--- src/rtl/systolic_matmul_engine.sv ---
// Output-stationary SIZE x SIZE systolic matrix multiplier with a valid/ready operand and result
// handshake. Operands are latched once, and the diagonal skew is generated from the step counter.
module systolic_matmul_engine #(
    parameter int SIZE   = 3,
    parameter int DATA_W = 4,
    parameter int ACC_W  = 16,
    parameter int SIGNED = 0
) (
    input  logic                         clock,
    input  logic                         reset,
    input  logic                         in_valid,
    output logic                         in_ready,
    input  logic                         acc_en,
    input  logic [SIZE*SIZE*DATA_W-1:0]  a_flat,
    input  logic [SIZE*SIZE*DATA_W-1:0]  b_flat,
    output logic                         out_valid,
    input  logic                         out_ready,
    output logic [SIZE*SIZE*ACC_W-1:0]   c_flat,
    output logic                         busy
);

    localparam int LAST  = 3 * SIZE - 3;
    localparam int CNT_W = $clog2(3 * SIZE);

    typedef enum logic [1:0] {StIdle, StRun, StDone} state_e;

    state_e state_q, state_d;
    logic [CNT_W-1:0] cnt_q;
    logic start;

    logic [SIZE-1:0][SIZE-1:0][DATA_W-1:0] a_q, b_q;
    logic [SIZE-1:0][SIZE-1:0][DATA_W-1:0] a_in, b_in;
    logic [SIZE-1:0][SIZE-2:0][DATA_W-1:0] a_pipe;
    logic [SIZE-2:0][SIZE-1:0][DATA_W-1:0] b_pipe;
    logic [SIZE-1:0][SIZE-1:0][ACC_W-1:0]  acc_q, acc_sum;
    logic [SIZE-1:0][DATA_W-1:0]           feed_a, feed_b;

    function automatic logic [ACC_W-1:0] ext(input logic [DATA_W-1:0] v);
        if (SIGNED != 0) begin
            return {{(ACC_W-DATA_W){v[DATA_W-1]}}, v};
        end
        return {{(ACC_W-DATA_W){1'b0}}, v};
    endfunction

    always_comb begin
        state_d   = state_q;
        in_ready  = 1'b0;
        out_valid = 1'b0;
        busy      = 1'b0;
        case (state_q)
            StIdle: begin
                in_ready = 1'b1;
                if (in_valid) state_d = StRun;
            end
            StRun: begin
                busy = 1'b1;
                if (cnt_q == CNT_W'(LAST)) state_d = StDone;
            end
            StDone: begin
                out_valid = 1'b1;
                if (out_ready) state_d = StIdle;
            end
            default: state_d = StIdle;
        endcase
    end

    assign start = in_valid && in_ready;

    always_ff @(posedge clock) begin
        if (reset) state_q <= StIdle;
        else       state_q <= state_d;
    end

    // Edge feeds: row i carries A[i][k-i] and column j carries B[k-j][j] at step k.
    always_comb begin
        feed_a = '0;
        feed_b = '0;
        for (int i = 0; i < SIZE; i++) begin
            for (int t = 0; t < SIZE; t++) begin
                if (int'(cnt_q) == i + t) begin
                    feed_a[i] = a_q[i][t];
                    feed_b[i] = b_q[t][i];
                end
            end
        end
    end

    for (genvar i = 0; i < SIZE; i++) begin : g_row
        for (genvar j = 0; j < SIZE; j++) begin : g_col
            if (j == 0) begin : g_a_edge
                assign a_in[i][j] = feed_a[i];
            end else begin : g_a_pipe
                assign a_in[i][j] = a_pipe[i][j-1];
            end
            if (i == 0) begin : g_b_edge
                assign b_in[i][j] = feed_b[j];
            end else begin : g_b_pipe
                assign b_in[i][j] = b_pipe[i-1][j];
            end
            assign acc_sum[i][j] = acc_q[i][j] + ext(a_in[i][j]) * ext(b_in[i][j]);
        end
    end

    always_ff @(posedge clock) begin
        if (reset) begin
            a_q    <= '0;
            b_q    <= '0;
            a_pipe <= '0;
            b_pipe <= '0;
            acc_q  <= '0;
            cnt_q  <= '0;
        end else if (start) begin
            a_q    <= a_flat;
            b_q    <= b_flat;
            a_pipe <= '0;
            b_pipe <= '0;
            cnt_q  <= '0;
            if (!acc_en) acc_q <= '0;
        end else if (state_q == StRun) begin
            cnt_q <= cnt_q + 1'b1;
            acc_q <= acc_sum;
            for (int i = 0; i < SIZE; i++) begin
                a_pipe[i] <= a_in[i][SIZE-2:0];
            end
            b_pipe <= b_in[SIZE-2:0];
        end
    end

    assign c_flat = acc_q;

endmodule
--- config.mk ---
export PLATFORM = ihp-sg13g2
export DESIGN_NAME = systolic_matmul_engine
export DESIGN_NICKNAME = d
export VERILOG_FILES = /design/src/rtl/systolic_matmul_engine.sv
export SDC_FILE = /design/constraint.sdc
export NUM_CORES = 1
export LEC_CHECK = 0
export ABC_CLOCK_PERIOD_IN_PS = 3400
export BUFFER_PORTS_ARGS = -buffer_cell sg13g2_buf_1
export CORE_ASPECT_RATIO = 1.25
export CORE_MARGIN = 20
export CORE_UTILIZATION = 40
export DETAILED_ROUTE_END_ITERATION = 12
export HOLD_SLACK_MARGIN = 0.1
export PLACE_DENSITY_LB_ADDON = 0.15
export SLEW_MARGIN = 0
export SYNTH_ARGS = -nofsm -noshare
export SYNTH_HDL_FRONTEND = slang
export SYNTH_SLANG_ARGS = --single-unit
export TNS_END_PERCENT = 5
--- constraint.sdc ---
create_clock -name clock -period 3.4 [get_ports clock]
set_input_delay 0.17 -clock clock [delete_from_list [all_inputs] [get_ports clock]]
set_output_delay 0.17 -clock clock [all_outputs]
set_load 0.005 [all_outputs]
==> run metrics <==
GPL Wtd Cong 0.5272; Layout Skew between 0.01 and 0.015 ns; R2R depth 21; n_diodes 0; die area 0.1370 mm^2; critical path data arrival time about 3.4 ns; Fmax a little over 0.3 GHz; Initial DRC Count ~1200; pwr/cell area approximately 160 mW/mm^2; post-route design area slightly below 0.05 mm^2; total grt overflow 0; mean post-synth cell area about 12 um^2; final wirelength approximately 100000 um; RR Endpoint c_flat[61]$_SDFFE_PP0P_; CP endpoint kind flip-flop; I/O pins between 200 and 250; startpoint types flip-flop; DRC 0; clock slew at reported path FFs approximately 0.030 ns; insertion delay to the later sink of the worst-skew pair between 0.2 and 0.3 ns; crit path max fanout 8; Synth top area share 30.39%; vias in the first global route about 23000; critical path's top delay family compound AO/OA/AOI/OAI gates; Chip Width around 340 um; CP Depth 21; placed standard-cell area 0.04568 mm^2; Crit Path Class flip-flop to flip-flop; worst reg2reg path startpoint cnt_q[0]$_SDFFE_PP0P_; Initial Util ~41%; relative slew slack between 70% and 80%; CP peak stage delay about 0.28 ns; Placed Cells about 3900; Final setup violation count 0; worst-path cell chain buf_2 > nor2b_1 > buf_4 > nand2_1 > a221oi_1 > a21o_1 > a221oi_1 > buf_2 > buf_1 > o21ai_1 > and4_2 > xnor2_1 > a21o_1 > nand3_1 > a221oi_1 > buf_4 > nor2_1 > nor4_1 > buf_2 > and3_1 > o21ai_1; P_leak approximately 3800 nW; Peak supply drop 7.627 mV; Max Cap Viol 0; area of the mapped netlist 0.04352 mm^2; ranking of synthesized cells by area dfrbpq_1 (30%), nand2_1 (7.9%), a21oi_1 (6.6%); Post-Syn Instances 3484; final hold vios 0; Internal Power around 6.7 mW; clock sinks 270; status finished, final reports clean; slowest stage cell, crit path a221oi_1; DR vias/cell between 5 and 6; sequential share of power 54.3%; CP required between 3 and 4 ns; DP Wirelength 82120 um; switching power about 1.5 mW; largest net degree at the start of global routing 9; nets ~4000; Seq/Total Area, Yosys between 30% and 40%; Slew @ Worst Pin about 0.54 ns; synth warn 1; drt first pass iters 5; max-fanout violation count 0; Clock Power Share 38.9%; Hold Path Class input pin to flip-flop; CTS Buf Count 43; RSZ-0062 raised after global routing yes; max-slew violation count 0; Area Growth Syn to Fin 13.97%; All-Layer GR Usage 9.533%; Tcrit/Tclk final between 90% and 100%; Min Clock Period, post-route approximately 3.2 ns; first-pass GRT wire length about 160000 um; die height 408.8 um; share of layout cells above drive strength 1 under 10%; n_taps 0; main flop type after synthesis dfrbpq_1; register-to-register setup slack around 0.17 ns; Antenna Violating Nets Remaining 0; switching share of power 18.07%; CP Capture Point c_flat[61]$_SDFFE_PP0P_; CTS Root Buffer Type buf_16; CTS tree done; synthesized flop and latch total between 200 and 300; initial antenna violation count 0; Core ar. roughly 0.11 mm^2; Buf/Inv on CP 6; Port Buffers about 220; Comb pwr share between 6 and 7%; synth unique cells 39; Max H-tree Level 3; Clock Path Buffers 3; Yosys top cell by area dfrbpq_1; detailed-route wire length per cell approximately 25 um; Rows between 90 and 100; vias 23894; final non-filler cell total around 4000; CP startpoint cnt_q[0]$_SDFFE_PP0P_
==> per-stage QoR <==
step                      TNS, ns  hold slack (ns)  power [mW]  utilization, %  worst slack (ns)
after floorplan                 0           0.2755       4.790               -            0.4262
after detailed placement        0           0.2918       4.962           42.71          0.007378
after global routing      -0.2456           0.1836       8.390           46.38          -0.06153
after global placement          0           0.2884       4.961           42.71           0.03371
after CTS                       0           0.1701       8.191           45.92          0.009339
final                           0           0.2268       8.159           46.38            0.1668
==> state kept, by name, summed over array words and instances, names as in the netlist <==
signal   cells
a_q         36
c_flat     144
b_q         36
a_in        24
b_in        24
cnt_q        4
state_q      2
==> power by group through the flow <==
stage | sequential (mW) | combinational [mW] | clock, mW
3_3_place_gp | 4.47 | 0.492 | 0
3_5_place_dp | 4.47 | 0.493 | 0
4_1_cts | 4.43 | 0.545 | 3.21
6_report | 4.43 | 0.550 | 3.18
5_1_grt | 4.44 | 0.621 | 3.33
2_1_floorplan | 4.44 | 0.349 | 0
==> worst reg2reg max path, stage delays in order, from the launching register on <==
cell and delay (ns):
dfrbpq_2 0.22, buf_2 0.12, nor2b_1 0.15, buf_4 0.17
nand2_1 0.06, a221oi_1 0.28, a21o_1 0.19, a221oi_1 0.04
buf_2 0.11, buf_1 0.10, o21ai_1 0.10, and4_2 0.23
xnor2_1 0.13, a21o_1 0.11, nand3_1 0.11, a221oi_1 0.24
buf_4 0.17, nor2_1 0.08, nor4_1 0.17, buf_2 0.15
and3_1 0.13, o21ai_1 0.06
==> cell type report <==
class / count / area, um^2
clock buffers: 49 / 2223
clock inverters: 1 / 7.258
fillers: 6768 / 57350
inverters: 126 / 685.8
multi-input cells: 2624 / 25670
flip-flops and latches: 270 / 13230
tie cells: 270 / 1960
repair buffers: 685 / 5826
==> layer usage <==
layer   part of all wire (%)  GRT usage (%)  routed length [um]
Metal2                    54          24.08               55370
Metal3                    43          14.95               44290
Metal4                   2.7        0.02799                2778
Metal5                 0.019              0                  19
==> timing repair <==
item	CTS	global route
endpoints found under the setup margin	1	45
gates resized for setup	0	34
setup buffers	1	40
hold buffers	73	0
pin swaps	1	36
endpoints found under the hold margin	73	0
gates cloned	0	0
==> synthesized netlist by cell type, drive strengths merged (73+ instances only) <==
library cell / count
a22oi: 131
nor2: 296
nand2: 477
o21ai: 288
nor3: 101
inv: 126
dfrbpq: 270
and2: 92
nand3: 137
nand2b: 73
a21oi: 325
buf: 463
xnor2: 152
==> how the worst min path moves through the flow <==
stage,startpoint,to,depth (start not counted)
2_1_floorplan,a_q[28]$_SDFFE_PP0P_,a_q[28]$_SDFFE_PP0P_,2
3_3_place_gp,b_q[35]$_SDFFE_PP0P_,b_q[35]$_SDFFE_PP0P_,2
3_5_place_dp,b_q[35]$_SDFFE_PP0P_,b_q[35]$_SDFFE_PP0P_,2
4_1_cts,reset,c_flat[41]$_SDFFE_PP0P_,4
5_1_grt,reset,c_flat[41]$_SDFFE_PP0P_,4
6_report,reset,c_flat[41]$_SDFFE_PP0P_,4
==> cell families after synthesis <==
group | count (synthesis) | share of synthesized area, %
simple gates | 1479 | 29.21
compound gates | 883 | 20.48
buf+inv | 589 | 10.79
flops | 270 | 30.39
xor+xnor | 218 | 7.271
mux | 44 | 1.834
other cells | 1 | 0.01668
==> placed cells by master, fill, tap and decap left out, types with 47 or more instances in the layout <==
| master | Yosys | layout |
|---|---|---|
| tiehi | 1 | 270 |
| nor2b_1 | 49 | 47 |
| inv_1 | 126 | 126 |
| nand3_1 | 137 | 137 |
| o21ai_1 | 288 | 288 |
| nor3_1 | 98 | 98 |
| buf_16 | 5 | 49 |
| nand2_1 | 475 | 475 |
| dlygate4sd3_1 | 0 | 73 |
| a221oi_1 | 68 | 68 |
| a21o_1 | 70 | 69 |
| nand2b_1 | 72 | 72 |
| or2_1 | 56 | 54 |
| a21oi_1 | 318 | 316 |
| buf_1 | 361 | 562 |
| nand3b_1 | 48 | 48 |
| a22oi_1 | 131 | 131 |
| nor2_1 | 293 | 288 |
| dfrbpq_1 | 270 | 268 |
| and2_1 | 92 | 91 |
| xnor2_1 | 152 | 152 |
| xor2_1 | 66 | 66 |
No activity file was read; power rests on OpenSTA's default activity.
